This run uses the IHP SG13G2 PDK with a modified .lib file. The gates' delay, capacitance and power values were changed, so the results differ from those of the original IHP SG13G2. The other PDK files (.lef, .gds, wire RC) are unchanged.

### src/rtl/core_pkg.sv
// Shared core definitions: condition-code encodings and status-register flag positions.
package core_pkg;

  typedef enum logic [3:0] {
    CondEq = 4'h0,
    CondNe = 4'h1,
    CondCs = 4'h2,
    CondCc = 4'h3,
    CondMi = 4'h4,
    CondPl = 4'h5,
    CondVs = 4'h6,
    CondVc = 4'h7,
    CondHi = 4'h8,
    CondLs = 4'h9,
    CondGe = 4'hA,
    CondLt = 4'hB,
    CondGt = 4'hC,
    CondLe = 4'hD,
    CondAl = 4'hE,
    CondNv = 4'hF
  } cond_e;

  localparam int unsigned N_BIT = 0;
  localparam int unsigned V_BIT = 1;
  localparam int unsigned C_BIT = 2;
  localparam int unsigned Z_BIT = 3;

endpackage

### src/rtl/cond_exec_ctrl_if.sv
// EX-stage control bundle between the pipeline and the conditional-execution controller.
interface cond_exec_ctrl_if #(
  parameter int unsigned CNT_W = 32
) ();

  logic             ex_valid;
  logic             ex_stall;
  logic [3:0]       ex_cond;
  logic             ex_s;
  logic             ex_wb_en;
  logic             ex_mem_r;
  logic             ex_mem_w;
  logic             ex_branch;
  logic [3:0]       alu_flags;

  logic [3:0]       sr_q;
  logic             cc_pass;
  logic             exec;
  logic             wb_en_o;
  logic             mem_r_o;
  logic             mem_w_o;
  logic             branch_taken;
  logic             squash;
  logic [CNT_W-1:0] cnt_exec;
  logic [CNT_W-1:0] cnt_skip;

  modport master (
    output ex_valid, ex_stall, ex_cond, ex_s, ex_wb_en, ex_mem_r, ex_mem_w, ex_branch,
           alu_flags,
    input  sr_q, cc_pass, exec, wb_en_o, mem_r_o, mem_w_o, branch_taken, squash,
           cnt_exec, cnt_skip
  );

  modport slave (
    input  ex_valid, ex_stall, ex_cond, ex_s, ex_wb_en, ex_mem_r, ex_mem_w, ex_branch,
           alu_flags,
    output sr_q, cc_pass, exec, wb_en_o, mem_r_o, mem_w_o, branch_taken, squash,
           cnt_exec, cnt_skip
  );

endinterface

### src/rtl/cond_exec_ctrl_cond_eval.sv
// Combinational ARM condition-field evaluator against an NZCV status value.
module cond_eval
  import core_pkg::*;
(
  input  logic [3:0] cond_i,
  input  logic [3:0] sr_i,
  output logic       pass_o
);

  logic n, v, c, z;

  always_comb begin
    n      = sr_i[N_BIT];
    v      = sr_i[V_BIT];
    c      = sr_i[C_BIT];
    z      = sr_i[Z_BIT];
    pass_o = 1'b0;
    case (cond_e'(cond_i))
      CondEq:  pass_o = z;
      CondNe:  pass_o = ~z;
      CondCs:  pass_o = c;
      CondCc:  pass_o = ~c;
      CondMi:  pass_o = n;
      CondPl:  pass_o = ~n;
      CondVs:  pass_o = v;
      CondVc:  pass_o = ~v;
      CondHi:  pass_o = c & ~z;
      CondLs:  pass_o = ~c | z;
      CondGe:  pass_o = (n == v);
      CondLt:  pass_o = (n != v);
      CondGt:  pass_o = ~z & (n == v);
      CondLe:  pass_o = z | (n != v);
      CondAl:  pass_o = 1'b1;
      default: pass_o = 1'b0;
    endcase
  end

endmodule

### src/rtl/cond_exec_ctrl.sv
// EX-stage conditional-execution controller: NZCV ownership, enable gating, branch-shadow
// squashing and executed/skipped counters.
module cond_exec_ctrl #(
  parameter int unsigned SHADOW_LEN = 2,
  parameter int unsigned CNT_W      = 32
) (
  input logic               clk,
  input logic               rst,
  cond_exec_ctrl_if.slave   bus
);

  localparam logic [2:0] ShadowLoad = 3'(SHADOW_LEN);

  logic [3:0]       sr_q, sr_d;
  logic [2:0]       shadow_q, shadow_d;
  logic [CNT_W-1:0] cnt_exec_q, cnt_exec_d;
  logic [CNT_W-1:0] cnt_skip_q, cnt_skip_d;

  logic cc_pass, squash, exec, advance, branch_taken;

  cond_eval u_cond_eval (
    .cond_i (bus.ex_cond),
    .sr_i   (sr_q),
    .pass_o (cc_pass)
  );

  always_comb begin
    advance      = ~bus.ex_stall;
    squash       = (shadow_q != 3'd0);
    exec         = bus.ex_valid & cc_pass & ~squash;
    branch_taken = exec & bus.ex_branch & advance;

    shadow_d = shadow_q;
    if (branch_taken) begin
      shadow_d = ShadowLoad;
    end else if (advance && squash) begin
      // Bubbles still consume shadow slots, so only stalls hold the count.
      shadow_d = shadow_q - 3'd1;
    end

    sr_d = sr_q;
    if (exec && bus.ex_s && advance) begin
      sr_d = bus.alu_flags;
    end

    cnt_exec_d = cnt_exec_q;
    cnt_skip_d = cnt_skip_q;
    if (advance && bus.ex_valid && !squash) begin
      if (cc_pass) begin
        cnt_exec_d = cnt_exec_q + CNT_W'(1);
      end else begin
        cnt_skip_d = cnt_skip_q + CNT_W'(1);
      end
    end
  end

  always_ff @(posedge clk) begin
    if (rst) begin
      sr_q       <= 4'd0;
      shadow_q   <= 3'd0;
      cnt_exec_q <= '0;
      cnt_skip_q <= '0;
    end else begin
      sr_q       <= sr_d;
      shadow_q   <= shadow_d;
      cnt_exec_q <= cnt_exec_d;
      cnt_skip_q <= cnt_skip_d;
    end
  end

  assign bus.sr_q         = sr_q;
  assign bus.cc_pass      = cc_pass;
  assign bus.exec         = exec;
  assign bus.squash       = squash;
  assign bus.branch_taken = branch_taken;
  assign bus.wb_en_o      = exec & bus.ex_wb_en & advance;
  assign bus.mem_r_o      = exec & bus.ex_mem_r & advance;
  assign bus.mem_w_o      = exec & bus.ex_mem_w & advance;
  assign bus.cnt_exec     = cnt_exec_q;
  assign bus.cnt_skip     = cnt_skip_q;

endmodule

### src/flat_wrapper.sv
// flat-port wrapper written by rule: the top's interface ports become plain ports
module cond_exec_ctrl_flat 
#(
  parameter int unsigned SHADOW_LEN = 2,
  parameter int unsigned CNT_W      = 32
)
  (clk, rst, bus_ex_valid, bus_ex_stall, bus_ex_cond, bus_ex_s, bus_ex_wb_en, bus_ex_mem_r, bus_ex_mem_w, bus_ex_branch, bus_alu_flags, bus_sr_q, bus_cc_pass, bus_exec, bus_wb_en_o, bus_mem_r_o, bus_mem_w_o, bus_branch_taken, bus_squash, bus_cnt_exec, bus_cnt_skip);
  cond_exec_ctrl_if #(.CNT_W(CNT_W)) bus_i ();
  input logic clk;
  input logic rst;
  input wire logic [$bits(bus_i.ex_valid)-1:0] bus_ex_valid;
  input wire logic [$bits(bus_i.ex_stall)-1:0] bus_ex_stall;
  input wire logic [$bits(bus_i.ex_cond)-1:0] bus_ex_cond;
  input wire logic [$bits(bus_i.ex_s)-1:0] bus_ex_s;
  input wire logic [$bits(bus_i.ex_wb_en)-1:0] bus_ex_wb_en;
  input wire logic [$bits(bus_i.ex_mem_r)-1:0] bus_ex_mem_r;
  input wire logic [$bits(bus_i.ex_mem_w)-1:0] bus_ex_mem_w;
  input wire logic [$bits(bus_i.ex_branch)-1:0] bus_ex_branch;
  input wire logic [$bits(bus_i.alu_flags)-1:0] bus_alu_flags;
  output wire logic [$bits(bus_i.sr_q)-1:0] bus_sr_q;
  output wire logic [$bits(bus_i.cc_pass)-1:0] bus_cc_pass;
  output wire logic [$bits(bus_i.exec)-1:0] bus_exec;
  output wire logic [$bits(bus_i.wb_en_o)-1:0] bus_wb_en_o;
  output wire logic [$bits(bus_i.mem_r_o)-1:0] bus_mem_r_o;
  output wire logic [$bits(bus_i.mem_w_o)-1:0] bus_mem_w_o;
  output wire logic [$bits(bus_i.branch_taken)-1:0] bus_branch_taken;
  output wire logic [$bits(bus_i.squash)-1:0] bus_squash;
  output wire logic [$bits(bus_i.cnt_exec)-1:0] bus_cnt_exec;
  output wire logic [$bits(bus_i.cnt_skip)-1:0] bus_cnt_skip;
  assign bus_i.ex_valid = bus_ex_valid;
  assign bus_i.ex_stall = bus_ex_stall;
  assign bus_i.ex_cond = bus_ex_cond;
  assign bus_i.ex_s = bus_ex_s;
  assign bus_i.ex_wb_en = bus_ex_wb_en;
  assign bus_i.ex_mem_r = bus_ex_mem_r;
  assign bus_i.ex_mem_w = bus_ex_mem_w;
  assign bus_i.ex_branch = bus_ex_branch;
  assign bus_i.alu_flags = bus_alu_flags;
  assign bus_sr_q = bus_i.sr_q;
  assign bus_cc_pass = bus_i.cc_pass;
  assign bus_exec = bus_i.exec;
  assign bus_wb_en_o = bus_i.wb_en_o;
  assign bus_mem_r_o = bus_i.mem_r_o;
  assign bus_mem_w_o = bus_i.mem_w_o;
  assign bus_branch_taken = bus_i.branch_taken;
  assign bus_squash = bus_i.squash;
  assign bus_cnt_exec = bus_i.cnt_exec;
  assign bus_cnt_skip = bus_i.cnt_skip;
  cond_exec_ctrl #(.SHADOW_LEN(SHADOW_LEN), .CNT_W(CNT_W)) u_core (.clk(clk), .rst(rst), .bus(bus_i));
endmodule
### config.mk
export PLATFORM = ihp-sg13g2
export DESIGN_NAME = cond_exec_ctrl_flat
export DESIGN_NICKNAME = d
export VERILOG_FILES = /design/src/rtl/core_pkg.sv /design/src/rtl/cond_exec_ctrl_if.sv /design/src/rtl/cond_exec_ctrl_cond_eval.sv /design/src/rtl/cond_exec_ctrl.sv /design/src/flat_wrapper.sv
export SDC_FILE = /design/constraint.sdc
export NUM_CORES = 1
export LEC_CHECK = 0
export ABC_AREA = 1
export BUFFER_PORTS_ARGS = -buffer_cell sg13g2_buf_2
export CAP_MARGIN = 15
export CORE_MARGIN = 20
export CORE_UTILIZATION = 25
export CTS_CLUSTER_DIAMETER = 100
export DETAILED_ROUTE_END_ITERATION = 16
export LIB_FILES = /design/modified/sg13g2_stdcell_typ_1p20V_25C.lib
export PLACE_DENSITY_LB_ADDON = 0.05
export SYNTH_ARGS = -nofsm -noshare
export SYNTH_HDL_FRONTEND = slang
export SYNTH_SLANG_ARGS = --single-unit
### constraint.sdc
create_clock -name clk -period 6.09 [get_ports clk]
set_input_delay 0.3045 -clock clk [delete_from_list [all_inputs] [get_ports clk]]
set_output_delay 0.3045 -clock clk [all_outputs]
set_load 0.02 [all_outputs]
### ihp-sg13g2_excerpts/config.mk
# Some lines of ihp-sg13g2/config.mk
# The design's config.mk overrides what is set with ?=.
export DONT_USE_CELLS += \
sg13g2_lgcp_1 \
sg13g2_sighold \
sg13g2_slgcp_1 \
sg13g2_dfrbp_2
export MIN_ROUTING_LAYER    ?= Metal2
export MAX_ROUTING_LAYER    ?= Metal5
### ihp-sg13g2_excerpts/tech.lef
# Some lines of ihp-sg13g2/lef/sg13g2_tech.lef
LAYER Metal1
  TYPE ROUTING ;
  DIRECTION HORIZONTAL ;
  PITCH 0.42 ;
  WIDTH 0.16 ;
END Metal1
LAYER Metal2
  TYPE ROUTING ;
  DIRECTION VERTICAL ;
  PITCH 0.48 ;
  WIDTH 0.20 ;
END Metal2
LAYER Metal3
  TYPE ROUTING ;
  DIRECTION HORIZONTAL ;
  PITCH 0.42 ;
  WIDTH 0.20 ;
END Metal3
LAYER Metal4
  TYPE ROUTING ;
  DIRECTION VERTICAL ;
  PITCH 0.48 ;
  WIDTH 0.20 ;
END Metal4
LAYER Metal5
  TYPE ROUTING ;
  DIRECTION HORIZONTAL ;
  PITCH 0.42 ;
  WIDTH 0.20 ;
END Metal5
# Some lines of ihp-sg13g2/lef/sg13g2_stdcell.lef
SITE CoreSite
  CLASS CORE ;
  SIZE 0.48 BY 3.78 ;
END CoreSite
### ihp-sg13g2_excerpts/setRC.tcl
# Some lines of ihp-sg13g2/setRC.tcl
# kohm/um and pF/um, for estimates until the routed wires are extracted.
set_layer_rc -layer Metal2 -resistance 2.53519E-03 -capacitance 1.69121E-04
set_layer_rc -layer Metal3 -resistance 1.54329E-03 -capacitance 1.82832E-04
set_layer_rc -layer Metal4 -resistance 6.31424E-04 -capacitance 1.66454E-04
set_layer_rc -layer Metal5 -resistance 6.84051E-04 -capacitance 8.57431E-05
set_wire_rc -signal -resistance 2.07259E-03 -capacitance 1.73072E-04
set_wire_rc -clock -resistance 2.48603E-03 -capacitance 1.44812E-04
### ihp-sg13g2_excerpts/modified/cells.lib
/* modified .lib (not the original values) */
/* An excerpt, not the whole library; the values are the modified ones that the flow read. Cells:
   for some kinds of gate, the type with the most instances after synthesis of the first run. Some
   cells of the worst setup path after synthesis of the first run are included. Delay tables are
   given for some arcs of that path, cut to the rows and columns near its slews and loads. The other
   tables are samples, cut to their first index points. Other cells, attributes and tables are
   omitted. */
/* /design/modified/sg13g2_stdcell_typ_1p20V_25C.lib (modified) */
library (sg13g2_stdcell_typ_1p20V_25C) {
  delay_model : table_lookup;
  capacitive_load_unit (1,pf);
  leakage_power_unit : "1pW";
  time_unit : "1ns";
  voltage_unit : "1V";
  input_threshold_pct_fall : 50;
  input_threshold_pct_rise : 50;
  nom_voltage : 1.2;
  output_threshold_pct_fall : 50;
  output_threshold_pct_rise : 50;
  slew_lower_threshold_pct_fall : 20;
  slew_lower_threshold_pct_rise : 20;
  slew_upper_threshold_pct_fall : 80;
  slew_upper_threshold_pct_rise : 80;
  power_lut_template (POWER_7x7ds1) {
    variable_1 : input_transition_time;
    variable_2 : total_output_net_capacitance;
  }
  lu_table_template (TIMING_DELAY_7x7ds1) {
    variable_1 : input_net_transition;
    variable_2 : total_output_net_capacitance;
  }
  power_lut_template (passive_POWER_7x1ds1) {
    variable_1 : input_transition_time;
  }
  cell (sg13g2_a21oi_1) {
    area : 9.072;
    cell_leakage_power : 127.069;
    pin (Y) {
      direction : "output";
      function : "!((A1*A2)+B1)";
      max_capacitance : 0.3;
      timing () {
        related_pin : "A1";
        timing_sense : negative_unate;
        timing_type : combinational;
        cell_rise (TIMING_DELAY_7x7ds1) {
          index_1 ("0.0186, 0.0966");
          index_2 ("0.001, 0.0234, 0.039");
          values ( \
            "0.045972, 0.175129, 0.263361", \
            "0.0711948, 0.206939, 0.295587" \
          );
        }
      }
    }
    pin (A1) {
      direction : "input";
      capacitance : 0.00370712;
      rise_capacitance : 0.00367268;
      fall_capacitance : 0.00374156;
    }
    pin (A2) {
      direction : "input";
      capacitance : 0.00375087;
      rise_capacitance : 0.00380786;
      fall_capacitance : 0.00369389;
    }
    pin (B1) {
      direction : "input";
      capacitance : 0.0035403;
      rise_capacitance : 0.00362702;
      fall_capacitance : 0.00345358;
    }
  }
  cell (sg13g2_and2_1) {
    area : 9.072;
    cell_leakage_power : 143.114;
    pin (X) {
      direction : "output";
      function : "(A*B)";
      max_capacitance : 0.3;
      timing () {
        related_pin : "A";
        timing_sense : positive_unate;
        timing_type : combinational;
        cell_rise (TIMING_DELAY_7x7ds1) {
          index_1 ("0.0186, 0.0966");
          index_2 ("0.001, 0.0234");
          values ( \
            "0.108065, 0.220184", \
            "0.160534, 0.274239" \
          );
        }
      }
    }
    pin (A) {
      direction : "input";
      capacitance : 0.00249171;
      rise_capacitance : 0.00249348;
      fall_capacitance : 0.00248993;
    }
    pin (B) {
      direction : "input";
      capacitance : 0.0024854;
      rise_capacitance : 0.00253771;
      fall_capacitance : 0.00243309;
    }
  }
  cell (sg13g2_buf_1) {
    area : 7.2576;
    cell_leakage_power : 201.88;
    pin (X) {
      direction : "output";
      function : "A";
      max_capacitance : 0.3;
      timing () {
        related_pin : "A";
        timing_sense : positive_unate;
        timing_type : combinational;
        cell_rise (TIMING_DELAY_7x7ds1) {
          index_1 ("0.0186, 0.0966, 0.174");
          index_2 ("0.001, 0.0234");
          values ( \
            "0.0586471, 0.136072", \
            "0.0979097, 0.176089", \
            "0.12247, 0.201519" \
          );
        }
      }
    }
    pin (A) {
      direction : "input";
      capacitance : 0.00258026;
      rise_capacitance : 0.00261371;
      fall_capacitance : 0.00254682;
    }
  }
  cell (sg13g2_dfrbpq_1) {
    area : 48.9888;
    cell_leakage_power : 1005.72;
    pin (Q) {
      direction : "output";
      function : "IQ";
      max_capacitance : 0.3;
      timing () {
        related_pin : "CLK";
        timing_sense : non_unate;
        timing_type : rising_edge;
        cell_rise (TIMING_DELAY_7x7ds1) {
          index_1 ("0.0186, 0.0966");
          index_2 ("0.0234, 0.039, 0.0648");
          values ( \
            "0.263652, 0.315198, 0.400723", \
            "0.309045, 0.360729, 0.445829" \
          );
        }
      }
    }
    pin (CLK) {
      direction : "input";
      capacitance : 0.00224344;
      rise_capacitance : 0.00240517;
      fall_capacitance : 0.00205475;
      internal_power () {
        rise_power (passive_POWER_7x1ds1) {
          index_1 ("0.0186, 0.0966");
          values ( \
            "0.00883744, 0.0085284" \
          );
        }
      }
    }
    pin (D) {
      direction : "input";
      capacitance : 0.00114989;
      rise_capacitance : 0.00114172;
      fall_capacitance : 0.00115807;
    }
    pin (RESET_B) {
      direction : "input";
      capacitance : 0.00412019;
      rise_capacitance : 0.00412824;
      fall_capacitance : 0.00411349;
    }
    ff (IQ,IQN) {
      clear : "RESET_B'";
      clocked_on : "CLK";
      next_state : "D";
    }
  }
  cell (sg13g2_inv_1) {
    area : 5.4432;
    cell_leakage_power : 100.175;
    pin (Y) {
      direction : "output";
      function : "!(A)";
      max_capacitance : 0.3;
      timing () {
        related_pin : "A";
        timing_sense : negative_unate;
        timing_type : combinational;
        cell_rise (TIMING_DELAY_7x7ds1) {
          index_1 ("0.0186, 0.0966, 0.174");
          index_2 ("0.001, 0.0234, 0.039");
          values ( \
            "0.0329035, 0.135835, 0.205019", \
            "0.0637334, 0.203806, 0.275747", \
            "0.0791349, 0.257648, 0.337979" \
          );
        }
      }
      internal_power () {
        related_pin : "A";
        rise_power (POWER_7x7ds1) {
          index_1 ("0.0186, 0.0966");
          index_2 ("0.001, 0.0234, 0.039");
          values ( \
            "0.0019587, 0.00251876, 0.00251106", \
            "0.00195812, 0.002207, 0.00230589" \
          );
        }
      }
    }
    pin (A) {
      direction : "input";
      capacitance : 0.00306817;
      rise_capacitance : 0.00312354;
      fall_capacitance : 0.00301281;
    }
  }
  cell (sg13g2_nand2_1) {
    area : 7.2576;
    cell_leakage_power : 155.992;
    pin (Y) {
      direction : "output";
      function : "!(A*B)";
      max_capacitance : 0.3;
      timing () {
        related_pin : "A";
        timing_sense : negative_unate;
        timing_type : combinational;
        cell_rise (TIMING_DELAY_7x7ds1) {
          index_1 ("0.0186, 0.0966, 0.174");
          index_2 ("0.001, 0.0234, 0.039");
          values ( \
            "0.0286247, 0.109444, 0.163921", \
            "0.0550691, 0.163186, 0.219607", \
            "0.0682659, 0.205768, 0.268927" \
          );
        }
      }
    }
    pin (A) {
      direction : "input";
      capacitance : 0.00285707;
      rise_capacitance : 0.00289836;
      fall_capacitance : 0.00281578;
    }
    pin (B) {
      direction : "input";
      capacitance : 0.00294834;
      rise_capacitance : 0.00306507;
      fall_capacitance : 0.0028316;
    }
  }
  cell (sg13g2_nor2_1) {
    area : 7.2576;
    cell_leakage_power : 98.679;
    pin (Y) {
      direction : "output";
      function : "!(A+B)";
      max_capacitance : 0.3;
      internal_power () {
        related_pin : "B";
        rise_power (POWER_7x7ds1) {
          index_1 ("0.0186, 0.0966");
          index_2 ("0.001, 0.0234, 0.039");
          values ( \
            "0.00197527, 0.00234472, 0.00234694", \
            "0.0019015, 0.00212074, 0.00215215" \
          );
        }
      }
    }
    pin (A) {
      direction : "input";
      capacitance : 0.00246295;
      rise_capacitance : 0.00243987;
      fall_capacitance : 0.00248604;
    }
    pin (B) {
      direction : "input";
      capacitance : 0.00236444;
      rise_capacitance : 0.00242414;
      fall_capacitance : 0.00230473;
    }
  }
  cell (sg13g2_nor2b_2) {
    area : 12.7008;
    pin (Y) {
      direction : "output";
      function : "!(A+!B_N)";
      max_capacitance : 0.6;
      timing () {
        related_pin : "A";
        timing_sense : negative_unate;
        timing_type : combinational;
        cell_fall (TIMING_DELAY_7x7ds1) {
          index_1 ("0.0966, 0.174");
          index_2 ("0.001, 0.0468");
          values ( \
            "0.0412603, 0.128533", \
            "0.0518924, 0.165013" \
          );
        }
      }
    }
    pin (A) {
      direction : "input";
      capacitance : 0.00459404;
      rise_capacitance : 0.00472066;
      fall_capacitance : 0.00446742;
    }
    pin (B_N) {
      direction : "input";
      capacitance : 0.00217118;
      rise_capacitance : 0.00220727;
      fall_capacitance : 0.0021351;
    }
  }
  cell (sg13g2_o21ai_1) {
    area : 9.072;
    cell_leakage_power : 205.157;
    pin (Y) {
      direction : "output";
      function : "!((A1+A2)*B1)";
      max_capacitance : 0.3;
      timing () {
        related_pin : "A1";
        timing_sense : negative_unate;
        timing_type : combinational;
        cell_rise (TIMING_DELAY_7x7ds1) {
          index_1 ("0.0186, 0.0966");
          index_2 ("0.001, 0.0234, 0.039");
          values ( \
            "0.0715204, 0.239281, 0.354153", \
            "0.102023, 0.273954, 0.389129" \
          );
        }
      }
    }
    pin (A1) {
      direction : "input";
      capacitance : 0.0032704;
      rise_capacitance : 0.00336025;
      fall_capacitance : 0.00318055;
    }
    pin (A2) {
      direction : "input";
      capacitance : 0.00324038;
      rise_capacitance : 0.00342171;
      fall_capacitance : 0.00305905;
    }
    pin (B1) {
      direction : "input";
      capacitance : 0.00311334;
      rise_capacitance : 0.00320063;
      fall_capacitance : 0.00302605;
    }
  }
  cell (sg13g2_or4_1) {
    area : 14.5152;
    cell_leakage_power : 239.53;
    pin (X) {
      direction : "output";
      function : "(A+B+C+D)";
      max_capacitance : 0.3;
      timing () {
        related_pin : "A";
        timing_sense : positive_unate;
        timing_type : combinational;
        cell_rise (TIMING_DELAY_7x7ds1) {
          index_1 ("0.0186, 0.0966, 0.174");
          index_2 ("0.001, 0.0234");
          values ( \
            "0.090517, 0.183836", \
            "0.148244, 0.241358", \
            "0.188135, 0.282903" \
          );
        }
      }
    }
    pin (A) {
      direction : "input";
      capacitance : 0.00289839;
      rise_capacitance : 0.00291314;
      fall_capacitance : 0.00288364;
    }
    pin (B) {
      direction : "input";
      capacitance : 0.00279681;
      rise_capacitance : 0.00283612;
      fall_capacitance : 0.00275751;
    }
    pin (C) {
      direction : "input";
      capacitance : 0.00276012;
      rise_capacitance : 0.00281721;
      fall_capacitance : 0.00270303;
    }
    pin (D) {
      direction : "input";
      capacitance : 0.00266816;
      rise_capacitance : 0.00278496;
      fall_capacitance : 0.00255137;
    }
  }
  cell (sg13g2_tiehi) {
    area : 7.2576;
    cell_leakage_power : 90.0025;
    pin (L_HI) {
      direction : "output";
      function : "1";
    }
  }
  cell (sg13g2_xnor2_1) {
    area : 14.5152;
    cell_leakage_power : 364.214;
    pin (Y) {
      direction : "output";
      function : "!(A^B)";
      max_capacitance : 0.3;
      timing () {
        related_pin : "A";
        timing_sense : non_unate;
        timing_type : combinational;
        cell_rise (TIMING_DELAY_7x7ds1) {
          index_1 ("0.0966, 0.174");
          index_2 ("0.001, 0.0234");
          values ( \
            "0.0884928, 0.23607", \
            "0.106971, 0.266076" \
          );
        }
      }
    }
    pin (A) {
      direction : "input";
      capacitance : 0.00607153;
      rise_capacitance : 0.00610738;
      fall_capacitance : 0.00603569;
    }
    pin (B) {
      direction : "input";
      capacitance : 0.00549537;
      rise_capacitance : 0.00551838;
      fall_capacitance : 0.00547237;
    }
  }
}
(results with the modified .lib)
## Yosys cells after proc, flatten, opt, wreduce, memory -nomap -nowiden

Cells that the tools add are included.

- ROM bits: 0
- RAM bits: 0
- Output and inout port bits: 75
- Register bits after elaboration: 71
- Input bits: 17
- Memories kept: 0
- Latch bits: 0

- Magnitude comparators: 0
- $add $sub $neg: 3
- Shift-type cells: 0
- Muxes and demuxes: 3
- Reductions and logical operators: 12
- $mul: 0
- Equal/unequal tests: 16
- Divide/modulo/power cells: 0
- Bitwise gates (word level): 21

Operators with widths:

| operator | number |
|---|---|
| 32-bit by 1-bit adder with 32-bit output, second input constant | 2 |
| 4-bit equality test, second input constant | 7 |
| 4-bit by 3-bit equality test with 1-bit output, second input constant | 4 |
| 1-bit case mux with 15 select lines | 1 |
| 1-bit AND | 12 |
| 4-bit by 2-bit equality test with 1-bit output, second input constant | 2 |
| 1-bit inverter | 7 |
| 1-bit logical AND | 5 |
| 4-bit by 1-bit equality test with 1-bit output, second input constant | 1 |
| 4-bit zero test | 1 |
| 2-bit 2-to-1 mux | 2 |
| 2-bit AND reduction | 2 |
| 3-bit nonzero test | 1 |
| 3-bit by 1-bit subtractor with 3-bit output, second input constant | 1 |
| 1-bit OR | 2 |
| 2-bit nonzero test | 1 |
| 2-bit OR reduction | 1 |
| 1-bit equality test | 1 |
| 1-bit zero test | 1 |
| 1-bit != test | 1 |

## Depth between registers and ports, before layout

Gate-level depths: netlist of the first run.

- Depth after elaboration: 8
- Mapped depth: 22

## Modules after synthesis

From an unflattened synthesis of the first run, not the netlist that was laid out.

- Cell total of the unflattened synthesis: 419
- Area, all modules: 6,292.3 sq um

Modules (own cells, without submodules):

| module | area each (sq um) | times used | cells each |
|---|---|---|---|
| cond_exec_ctrl | 6,022.0 | 1 | 386 |
| cond_eval | 270.3 | 1 | 33 |

## Worst setup path after synthesis of the first run

OpenSTA, ideal clock, no wires.

- Path kind: register -> register
- From: register u_core.sr_q[0] (netlist: u_core.bus.sr_q[0])
- To: register u_core.cnt_exec_q[22] (netlist: u_core.bus.cnt_exec[22])
- Clock period less this slack: 2,427 ps
- Path buffers: 0
- Path slack: 3,663 ps
- Cell stages (with the launch flop): 21
- Data arrival time: 2,273 ps
- Path through: dfrbpq_1 > xnor2_1 > nor2b_2 > nor3_1 > nor2b_2 > nand2_1 > nand2_1 > nor2b_1 > inv_2 > nand2_1 > nor3_2 > nand2_1 > inv_1 > nand2_1 > nor3_2 > nor2b_1 > nand2_1 > nor3_2 > nor2b_1 > nor2_1 > nor3_1

- Longest elaborated chain between the ends: 4

RTL lines:

| element | RTL line | RTL |
|---|---|---|
| start, declared | cond_exec_ctrl.sv:14 | `logic [3:0] sr_q, sr_d;` |
| start signal, assigned | cond_exec_ctrl.sv:64 | `sr_q <= sr_d;` |
| 1-bit != test / 1-bit equality test (equally long branches) | n/a |  |
| 1-bit OR / 1-bit AND (equally long branches) | cond_exec_ctrl_cond_eval.sv:32, cond_exec_ctrl_cond_eval.sv:31 |  |
| 1-bit case mux with 15 select lines (*) | cond_exec_ctrl_cond_eval.sv:18 | `case (cond_e'(cond_i))` |
| via bus_cc_pass | flat_wrapper.sv:21 | `output wire logic [$bits(bus_i.cc_pass)-1:0] bus_cc_pass;` |
| 2-bit AND reduction (no line) (*) | n/a |  |
| end signal, assigned | cond_exec_ctrl.sv:66 | `cnt_exec_q <= cnt_exec_d;` |
| end, declared | cond_exec_ctrl.sv:16 | `logic [CNT_W-1:0] cnt_exec_q, cnt_exec_d;` |

The timed path passes the listed nets; every way through them passes the cells marked *.
A chain may end at the register's enable or synchronous reset.

## Worst setup path in the final report of the first run

- From: register u_core.sr_q[0] (netlist: u_core.bus.sr_q[0])
- To: register u_core.cnt_exec_q[22] (netlist: u_core.bus.cnt_exec[22])

- Longest elaborated chain between the ends: 4

RTL lines:

| element | RTL line |
|---|---|
| 1-bit != test / 1-bit equality test (equally long branches) | n/a |
| 1-bit OR / 1-bit AND (equally long branches) | cond_exec_ctrl_cond_eval.sv:32, cond_exec_ctrl_cond_eval.sv:31 |
| 1-bit case mux with 15 select lines (*) | cond_exec_ctrl_cond_eval.sv:18 |
| 2-bit AND reduction (no line) (*) | n/a |

Mark *: on every way between the ends. The rest lies on a longest branch, timed or not.

## Use of the excerpt's cells after synthesis of the first run

Cells by type:

| cell type | number | total area (sq um) |
|---|---|---|
| nor2_1 | 96 | 696.7 |
| dfrbpq_1 | 71 | 3,478.2 |
| inv_1 | 66 | 359.3 |
| nand2_1 | 34 | 246.8 |
| a21oi_1 | 13 | 117.9 |
| buf_1 | 9 | 65.3 |
| xnor2_1 | 8 | 116.1 |
| o21ai_1 | 6 | 54.4 |
| nor2b_2 | 5 | 63.5 |
| or4_1 | 1 | 14.5 |
| and2_1 | 1 | 9.1 |
| tiehi | 1 | 7.3 |
| other types (12) | 139 | 1,378.9 |
| all cells | 450 | 6,608.0 |

## Cell delays on the worst setup path before layout of the first run

OpenSTA, ideal clock, no wires.

- Path kind: register -> register
- Launch clock arrival: 0.0000 ns

Arc by arc:

| cell type | pins | edges | input transition (ns) | output load (pF) | cell delay (ns) |
|---|---|---|---|---|---|
| dfrbpq_1 | CLK to Q | rise to rise | 0.0000 | 0.0326 | 0.2832 |
| xnor2_1 | A to Y | rise to rise | 0.1665 | 0.0100 | 0.1690 |
| nor2b_2 | A to Y | rise to fall | 0.1412 | 0.0056 | 0.0577 |
| nor3_1 | B to Y | fall to rise | 0.0397 | 0.0047 | 0.1169 |
| nor2b_2 | A to Y | rise to fall | 0.1092 | 0.0028 | 0.0466 |
| nand2_1 | A to Y | fall to rise | 0.0301 | 0.0029 | 0.0397 |
| nand2_1 | A to Y | rise to fall | 0.0382 | 0.0046 | 0.0654 |
| nor2b_1 | B_N to Y | fall to fall | 0.0530 | 0.0083 | 0.0959 |
| inv_2 | A to Y | fall to rise | 0.0421 | 0.0229 | 0.0932 |
| nand2_1 | A to Y | rise to fall | 0.0908 | 0.0146 | 0.1494 |
| nor3_2 | C to Y | fall to rise | 0.1278 | 0.0078 | 0.1131 |
| nand2_1 | A to Y | rise to fall | 0.1053 | 0.0053 | 0.0965 |
| inv_1 | A to Y | fall to rise | 0.0743 | 0.0077 | 0.0938 |
| nand2_1 | A to Y | rise to fall | 0.0792 | 0.0119 | 0.1269 |
| nor3_2 | C to Y | fall to rise | 0.1090 | 0.0067 | 0.1037 |
| nor2b_1 | B_N to Y | rise to rise | 0.0962 | 0.0077 | 0.1520 |
| nand2_1 | A to Y | rise to fall | 0.0964 | 0.0097 | 0.1217 |
| nor3_2 | C to Y | fall to rise | 0.1055 | 0.0067 | 0.1030 |
| nor2b_1 | B_N to Y | rise to rise | 0.0956 | 0.0048 | 0.1339 |
| nor2_1 | B to Y | rise to fall | 0.0718 | 0.0023 | 0.0424 |
| nor3_1 | C to Y | fall to rise | 0.0467 | 0.0011 | 0.0685 |

- Data arrival time: 2.2725 ns
- Data required time: 5.9359 ns
- Path slack: 3.6634 ns

(results with the modified .lib)
==> out/metrics.csv, run 1 <==
metric,value,unit
pwr/cell area,136.6,nW/um2
final hold violations,0,
Tapcell Cnt,0,
I/O Buffers,91,
post-synth top area cell,dfrbpq_1,
DIE WIDTH,202.6,um
worst reg2reg path endpoint,u_core.bus.cnt_exec[22]$_SDFFE_PP0P_,
first-pass GRT wire length,21670,um
Main synth FF type,dfrbpq_1,
clk slew on worst S/H paths,0.03,ns
post-CTS resize count,0,
failing checks,fanout limit,
Place WS,3.039,ns
antenna cell count,0,
Via-to-Cell Ratio,5.042,
filler cell count,1747,
Worst slew margin,85.68,%
min-delay src,rst,
Tmin final,2.882,ns
Post-Place Cell Area,7963,um2
Mapped Area,6608,um2
Slowest Stage Delay on Critical Path,0.28,ns
GRT Total Usage,4.743,%
Critical Path Fanout Max,7,
P_leak,1.709,uW
Detailed Route WL,14040,um
Setup TNS Final,0,ns
status,"complete, but fails checks",
"Endpoint, Worst Hold",u_core.bus.cnt_skip[4]$_SDFFE_PP0P_,
fin nets,650,
clk sinks,71,
crit path max-delay cell type,nand2_1,
CP most frequent cell,nand2_1,
register area,3478,um2
Yosys top cell area share,52.64,%
Final WS setup,3.208,ns
Reg2Reg Setup Slack,3.21,ns
vias in the first global route,3317,
RSZ-0062 raised after global routing,false,
DRC viols,0,
dpl cells,614,
R2R Path Start,u_core.bus.sr_q[0]$_SDFFE_PP0P_,
"Design Area, Final",8778,um2
Root Buffer,buf_8,
R2R cell count,20,
Std-Cell Rows,42,
syn avg cell area,14.68,um2
Area Growth Syn to Fin,32.84,%
Slew @ Worst Pin,0.3592,ns
required time of the critical path,6.32,ns
die area,41040,um2
Hold Path Stages,2,
H-tree depth,4,
CTS tree,done,
share of cells above drive strength 1,19.84,%
drt wl/cell,21.94,um
Final Max Slew Viols,0,
Placeable Area,25760,um2
Die H,202.6,um
Util after Layout,34.08,%
Bufs on Longest Clock Path,2,
non-filler cells in the finished layout,640,
Overflow after GRT,0,
Hold WC Path Type,in2reg,
# setup viols final,0,
Syn. warnings,1,
max cap viols,0,
Post-CTS Hold Buffers,0,
Cells after Synth,450,
post-DP HPWL,11510,um
Vias,3227,
Routed Antenna Nets,0,
post-synthesis sequential area ratio,52.64,%
max-fanout violation count,1,
largest net degree at the start of global routing,17,
final period utilization,47.33,%
Max IR drop VDD,0.001638,V
crit path cell chain,"xnor2_1, nor2_1, nor2_1, a21oi_1, nor2_1, nand2_1, nor2b_1, inv_2, nand2_1, nor3_2, nand2_1, inv_1, nand2_1, nor3_2, nor2b_1, nand2_1, nor3_2, nor2b_1, nor2_1, nor3_1",
Yosys cell types,24,
Crit path arrival time,3.11,ns
Pre-Repair DR Iteration Count,4,
Critical Path Source Type,flop,
Crit Path Class,reg2reg,
initial core utilization,25.66,%
postcts setup bufs,0,
TritonCTS buffer count,17,
Initial DRC Count,69,
io pins,92,
Yosys reg bits,71,
Setup Skew,0.002836,ns
f_max,0.3469,GHz
initial antenna violation count,0,
Synth area leaders,"dfrbpq_1 53%, nor2_1 11%, nor3_1 9.9%, inv_1 5.4%, nand2_1 3.7%",
multi-input gate area in the final layout,2665,um2
CP Capture Type,flop,
Skew-Pair Late Insertion Delay,0.38,ns
placer congestion estimate,0.5646,
## critical path, delay by kind of cell, from the launching register on
family	cells	cell delay [ns]
xor gates and xnor gates	1	0.18
buffers and inverters	2	0.19
and+or+nand+nor	16	2.03
DFF	1	0.27
AOI/OAI and AO/OA	1	0.06
## cell type report
cell class	count	area share, %
clock buffers	26	9.281
inverters	70	4.465
multi-input cells	299	30.36
flip-flops and latches	71	39.62
tie cells	71	5.870
repair buffers	103	10.40
## flip-flops by register name, indices dropped and copies added, names as in the netlist
signal and flops:
u_core.bus.cnt_exec 32, u_core.bus.cnt_skip 32, u_core.shadow_q 3, u_core.bus.sr_q 4
## cell usage after synthesis, types with 3 or more instances
library cell,n
inv_2,3
a21oi_1,13
inv_1,66
xnor2_1,8
nand2_1,34
nor3_1,72
nor2b_2,5
o21ai_1,6
nor4_1,8
dfrbpq_1,71
nand3_1,13
nor3_2,7
nor2b_1,19
nor2_1,96
nand4_1,10
buf_1,9
## placed cells by master (no fill, tap or decap), types with 5 or more instances in the layout
master / instances
nor3_2: 7
a21oi_1: 13
dfrbpq_1: 71
buf_1: 21
tiehi: 71
buf_16: 16
nor2b_1: 19
nor2b_2: 5
xnor2_1: 8
nor2_1: 96
nand2_1: 34
buf_2: 91
o21ai_1: 6
nand3_1: 13
nand4_1: 10
nor4_1: 8
inv_1: 66
nor3_1: 72
## where the power goes
part           switching [uW]  internal [uW]
registers                2.28            508
logic                    26.4           16.3
clock network             165            480
## metrics by stage
stage,total power [uW],hold WS [ns]
2_1_floorplan,541.1,0.3278
3_3_place_gp,559.7,0.3519
3_5_place_dp,559.8,0.3517
4_1_cts,1216,0.1270
5_1_grt,1242,0.1263
6_report,1199,0.1385
## layer usage
metal	routed length [um]	GRT usage (%)	vias up
Metal1	-	-	1822
Metal2	7194	10.69	1397
Metal5	0	0	-
Metal4	36	0	0
Metal3	6811	8.484	8
## worst max-delay path by stage
stage	cells past startpoint	startpoint	endpoint	slack, ns
2_1_floorplan	20	u_core.bus.sr_q[0]$_SDFFE_PP0P_	u_core.bus.cnt_exec[22]$_SDFFE_PP0P_	3.66
3_3_place_gp	17	bus_ex_cond[2]	u_core.bus.cnt_skip[30]$_SDFFE_PP0P_	3.07
3_5_place_dp	18	bus_ex_cond[1]	u_core.bus.cnt_skip[30]$_SDFFE_PP0P_	3.04
4_1_cts	15	u_core.shadow_q[0]$_SDFFE_PP0P_	u_core.bus.cnt_skip[30]$_SDFFE_PP0P_	3.13
5_1_grt	15	u_core.shadow_q[1]$_SDFFE_PP0P_	u_core.bus.cnt_skip[28]$_SDFFE_PP0P_	2.69
6_report	20	u_core.bus.sr_q[0]$_SDFFE_PP0P_	u_core.bus.cnt_exec[22]$_SDFFE_PP0P_	3.21
## cell families (layout without fill, tap and decap cells)
logic type,count (synthesis),in the layout,synth area share [%]
flops,71,71,52.64
simple gates,270,270,35.53
xor+xnor,10,10,2.197
compound gates,19,19,2.608
other cells,1,71,0.1098
buf+inv,79,199,6.919
No activity file was read; power rests on OpenSTA's default activity.
==> run 2: changes to the inputs <==
clock period = 3 ns   (was 6.09 ns; I/O delays follow)
(results with the modified .lib)
==> out/metrics.csv, run 2 (synthesized netlist as in run 1, its figures left out) <==
metric,value,unit
status,"complete, but fails checks",
failing checks,fanout limit,
clk sinks,71,
Final WS setup,0.2903,ns
Die H,202.6,um
P_leak,1.698,uW
Initial DRC Count,96,
CP Capture Type,flop,
die area,41040,um2
Detailed Route WL,14580,um
antenna cell count,0,
"commonest cells after routing, fill and taps aside","94 x nor2_1, 93 x buf_2, 72 x nor3_1, 71 x tiehi, 69 x dfrbpq_1",
Worst slew margin,86.29,%
Tapcell Cnt,0,
Std-Cell Rows,42,
"commonest non-fill, non-tap cell in the layout",nor2_1,
f_max,0.3690,GHz
Final Max Slew Viols,0,
# setup viols final,0,
routing usage on Metal4,0,%
Crit path arrival time,2.95,ns
Crit Path Class,reg2reg,
GRT Max-Usage Layer,Metal2,
Tmin final,2.710,ns
Pre-Repair DR Iteration Count,4,
Placeable Area,25760,um2
Hold WC Path Type,in2reg,
dpl cells,619,
non-filler cells in the finished layout,653,
io pins,92,
Place WS,0.2310,ns
drt wl/cell,22.33,um
initial core utilization,25.66,%
filler cell count,1748,
Critical Path Fanout Max,5,
Setup TNS Final,0,ns
H-tree depth,4,
placer congestion estimate,0.5580,
Max IR drop VDD,0.002339,V
Slew @ Worst Pin,0.3436,ns
worst reg2reg path endpoint,u_core.bus.cnt_skip[30]$_SDFFE_PP0P_,
Area Growth Syn to Fin,35.17,%
final hold violations,0,
I/O Buffers,91,
largest net degree at the start of global routing,17,
Bufs on Longest Clock Path,2,
fin nets,663,
clk slew on worst S/H paths,0.03,ns
Root Buffer,buf_8,
GR Layer Usage Metal2,11.36,%
initial antenna violation count,0,
Skew-Pair Late Insertion Delay,0.38,ns
"Endpoint, Worst Hold",u_core.shadow_q[0]$_SDFFE_PP0P_,
Overall Power,2443,uW
share of cells above drive strength 1,21.13,%
RSZ-0062 raised after global routing,true,
first-pass GRT wire length,22460,um
Hold Path Stages,3,
pwr/cell area,273.6,nW/um2
max-fanout violation count,1,
DRC viols,0,
DIE WIDTH,202.6,um
required time of the critical path,3.24,ns
Overflow after GRT,0,
Routed Antenna Nets,0,
min-delay src,bus_ex_stall,
vias in the first global route,3407,
GR Util Metal3,8.525,%
post-DP HPWL,11880,um
R2R cell count,16,
Reg2Reg Setup Slack,0.29,ns
CTS tree,done,
Vias,3288,
max cap viols,0,
Via-to-Cell Ratio,5.035,
Critical Path Source Type,flop,
GRT Total Usage,4.903,%
R2R Path Start,u_core.shadow_q[0]$_SDFFE_PP0P_,
TritonCTS buffer count,17,
final period utilization,90.32,%
Setup Skew,0.002789,ns
==> run 2: through the flow <==
stage	hold WS (ns)	instance area [um2]	util, %
after floorplan	0.2858	7116	-
final	0.02994	8932	34.68
after global placement	0.3494	8000	31.06
after detailed placement	0.3473	8000	31.06
after global routing	0.006310	8932	34.68
after CTS	0.003485	8847	34.35
==> run 2: worst max-delay path, cell delays in order, from the launching register on <==
cell and delay (ns):
dfrbpq_1 0.23, nor3_2 0.13, inv_2 0.08, nor2b_2 0.08, nand2b_1 0.08, inv_1 0.10, nand3_1 0.19, nor4_2 0.26
nand3_1 0.24, nor4_2 0.24, nand3_1 0.24, nor3_2 0.17, nand3_1 0.15, buf_4 0.14, nor3_1 0.12, nor2_1 0.07
nor2b_2 0.04
==> run 2: report_power, final <==
part / switching, uW / total, uW / internal, uW
clock network: 339 / 1310 / 974
registers: 4.29 / 1040 / 1030
logic: 55.8 / 93.3 / 37.4
==> run 2: worst max-delay path by stage <==
stage | startpoint | end
detailed placement | u_core.bus.sr_q[0]$_SDFFE_PP0P_ | u_core.bus.cnt_skip[30]$_SDFFE_PP0P_
floorplan | u_core.bus.sr_q[0]$_SDFFE_PP0P_ | u_core.bus.cnt_exec[22]$_SDFFE_PP0P_
global placement | u_core.bus.sr_q[1]$_SDFFE_PP0P_ | u_core.bus.cnt_skip[30]$_SDFFE_PP0P_
CTS | u_core.bus.sr_q[0]$_SDFFE_PP0P_ | u_core.bus.cnt_skip[30]$_SDFFE_PP0P_
global route | u_core.bus.sr_q[0]$_SDFFE_PP0P_ | u_core.bus.cnt_skip[28]$_SDFFE_PP0P_
finish | u_core.shadow_q[0]$_SDFFE_PP0P_ | u_core.bus.cnt_skip[30]$_SDFFE_PP0P_
==> run 2: layer usage <==
| layer | up-vias | wire length [um] |
|---|---|---|
| Metal2 | 1439 | 7501 |
| Metal5 | - | 0 |
| Metal3 | 6 | 7064 |
| Metal1 | 1843 | - |
| Metal4 | 0 | 17 |
==> run 2: area by class of cell <==
cell class | count | area (um2) | area share [%]
Sequential cell | 71 | 3482 | 38.98
Inverter | 70 | 395.5 | 4.428
Multi-Input combinational cell | 299 | 2680 | 30.00
Clock buffer | 26 | 814.7 | 9.120
Timing Repair Buffer | 116 | 1045 | 11.70
Tie cell | 71 | 515.3 | 5.769
==> run 2: timing repair <==
item,CTS,global route
hold buffers,2,1
endpoints found under the setup margin,0,7
gates resized for setup,0,10
setup buffers,0,5
hold endpoints to repair,3,1
==> run 3: changes to the inputs <==
ABC_AREA = unset   (was 1)
(results with the modified .lib)
==> out/metrics.csv, run 3 <==
metric,value,unit
status,"complete, but fails checks",
failing checks,fanout limit,
post-synthesis sequential area ratio,44.29,%
Bufs on Longest Clock Path,2,
syn avg cell area,16.19,um2
Switching Fraction,17.88,%
Setup Skew,0.005345,ns
Crit path arrival time,2.47,ns
H-tree depth,4,
f_max,0.3820,GHz
Max IR drop VDD,0.003497,V
largest net degree at the start of global routing,17,
P_leak,2.090,uW
max-fanout violation count,1,
Setup TNS Final,0,ns
I/O Buffers,91,
most instantiated cells after synthesis,"75 x nor2_1, 71 x dfrbpq_1, 64 x mux2_1, 55 x nor2b_1, 39 x nor3_1",
Critical Path Fanout Max,7,
Root Buffer,buf_8,
Pre-Repair DR Iteration Count,4,
filler cell count,2077,
pwr/cell area,251.8,nW/um2
final period utilization,87.26,%
Worst Path Buf+Inv,4,
Yosys top cell area share,44.29,%
RSZ-0062 raised after global routing,false,
final hold violations,0,
Reg power frac,41.2,%
max cap viols,0,
initial core utilization,25.57,%
Final Max Slew Viols,0,
GRT Total Usage,5.165,%
Critical Path Source Type,flop,
post-synth top area cell,dfrbpq_1,
Routed Antenna Nets,0,
TritonCTS buffer count,17,
required time of the critical path,2.85,ns
crit path cell chain,"xor2_1, mux2_1, or4_1, and4_1, inv_2, buf_1, buf_1, and2_1, buf_2",
Hold WC Path Type,in2reg,
Clk pwr share,52.8,%
non-filler cells in the finished layout,681,
"commonest cells after routing, fill and taps aside","92 x buf_2, 75 x nor2_1, 71 x dfrbpq_1, 71 x tiehi, 64 x mux2_1",
sw power,449.2,uW
Area Growth Syn to Fin,27.03,%
Worst slew margin,72.88,%
CP most frequent cell,buf_1,
clk sinks,71,
drt wl/cell,25.46,um
clk slew on worst S/H paths,0.04,ns
Mapped Area,7853,um2
placer congestion estimate,0.5497,
Tmin final,2.618,ns
Slew @ Worst Pin,0.6801,ns
dpl cells,654,
Detailed Route WL,17340,um
Comb pwr share,6.0,%
share of cells above drive strength 1,17.33,%
Initial DRC Count,168,
Synth area leaders,"dfrbpq_1 44%, mux2_1 15%, nor2_1 6.9%, nor2b_1 6.4%, nor3_1 4.5%",
initial antenna violation count,0,
CP Capture Type,output port,
CTS tree,done,
antenna cell count,0,
Util after Layout,32.48,%
io pins,92,
Overflow after GRT,0,
"commonest non-fill, non-tap cell in the layout",buf_2,
top-count cell post-synth,nor2_1,
Skew-Pair Late Insertion Delay,0.38,ns
# setup viols final,0,
first-pass GRT wire length,27520,um
Slowest Stage Delay on Critical Path,0.27,ns
Worst path top cell family by delay,buffers and inverters,
Die H,217.2,um
Via-to-Cell Ratio,5.379,
Vias,3663,
die area,47190,um2
Cells after Synth,485,
Main synth FF type,dfrbpq_1,
Int Power,2060,uW
fin nets,691,
post-DP HPWL,13650,um
crit path max-delay cell type,and4_1,
Crit Path Class,reg2out,
Yosys reg bits,71,
Tapcell Cnt,0,
vias in the first global route,3950,
DRC viols,0,
Syn. warnings,1,
Placeable Area,30710,um2
Yosys cell types,32,
DIE WIDTH,217.2,um
Std-Cell Rows,46,
[run 3: repair_timing]
action                                 in CTS  in global routing
endpoints found under the hold margin       1                  0
setup buffers                               0                  0
hold buffers                                1                  0
gates resized for setup                     0                  0
[run 3: layout make-up]
type / instances / area (um2) / share of cell area [%]
clock buffers: 26 / 814.7 / 8.167
inverters: 24 / 132.5 / 1.328
multi-input cells: 355 / 3870 / 38.80
flip-flops and latches: 71 / 3478 / 34.87
tie cells: 71 / 515.3 / 5.166
repair buffers: 134 / 1165 / 11.68
[run 3: layer usage]
metal	track usage, %	up-vias	wire, um
Metal1	-	2044	-
Metal2	12.70	1594	9189
Metal3	8.410	25	7981
Metal4	0	0	165
Metal5	0	-	0
[run 3: power by group through the flow]
| stage | clock, uW | sequential, uW | combinational, uW |
|---|---|---|---|
| 2_1_floorplan | 0 | 1050 | 107 |
| 3_3_place_gp | 0 | 1050 | 151 |
| 3_5_place_dp | 0 | 1050 | 153 |
| 4_1_cts | 1360 | 1030 | 155 |
| 5_1_grt | 1410 | 1030 | 173 |
| 6_report | 1330 | 1030 | 150 |
[run 3: worst min-delay path, stage by stage]
cell     delay [ns]
buf_2          0.06
nor2b_1        0.07
mux2_1         0.11
[run 3: worst paths after layout]
path,cells past startpoint,from,to,slack (ns)
hold reg to reg,2,u_core.shadow_q[2]$_SDFFE_PP0P_,u_core.shadow_q[2]$_SDFFE_PP0P_,0.35
setup / recovery,9,u_core.bus.sr_q[0]$_SDFFE_PP0P_,bus_branch_taken,0.38
setup reg to reg,7,u_core.bus.cnt_exec[1]$_SDFFE_PP0P_,u_core.bus.cnt_exec[22]$_SDFFE_PP0P_,0.59
hold / removal,3,bus_alu_flags[3],u_core.bus.sr_q[3]$_SDFFE_PP0P_,0.06
[run 3: kinds of logic (layout without fill, tap and decap cells)]
kind of cell / after synthesis / in the layout / share of synthesized area, %
flip-flops: 71 / 71 / 44.29
XOR/XNOR: 4 / 4 / 0.7394
other: 1 / 71 / 0.09242
buffers and inverters: 58 / 184 / 6.331
multiplexers: 64 / 64 / 14.79
AND/OR/NAND/NOR: 266 / 266 / 31.31
AO/OA/AOI/OAI: 21 / 21 / 2.449
[run 3: stage by stage]
step / power [uW] / area (um2) / hold slack (ns) / setup slack (ns)
2_1_floorplan: 1154 / 8361 / 0.2765 / 0.9497
3_3_place_gp: 1198 / 9145 / 0.3336 / 0.5517
3_5_place_dp: 1200 / 9145 / 0.3444 / 0.5538
4_1_cts: 2552 / 9976 / 0.02749 / 0.2344
5_1_grt: 2614 / 9976 / 0.03082 / 0.03054
6_report: 2512 / 9976 / 0.05801 / 0.3821
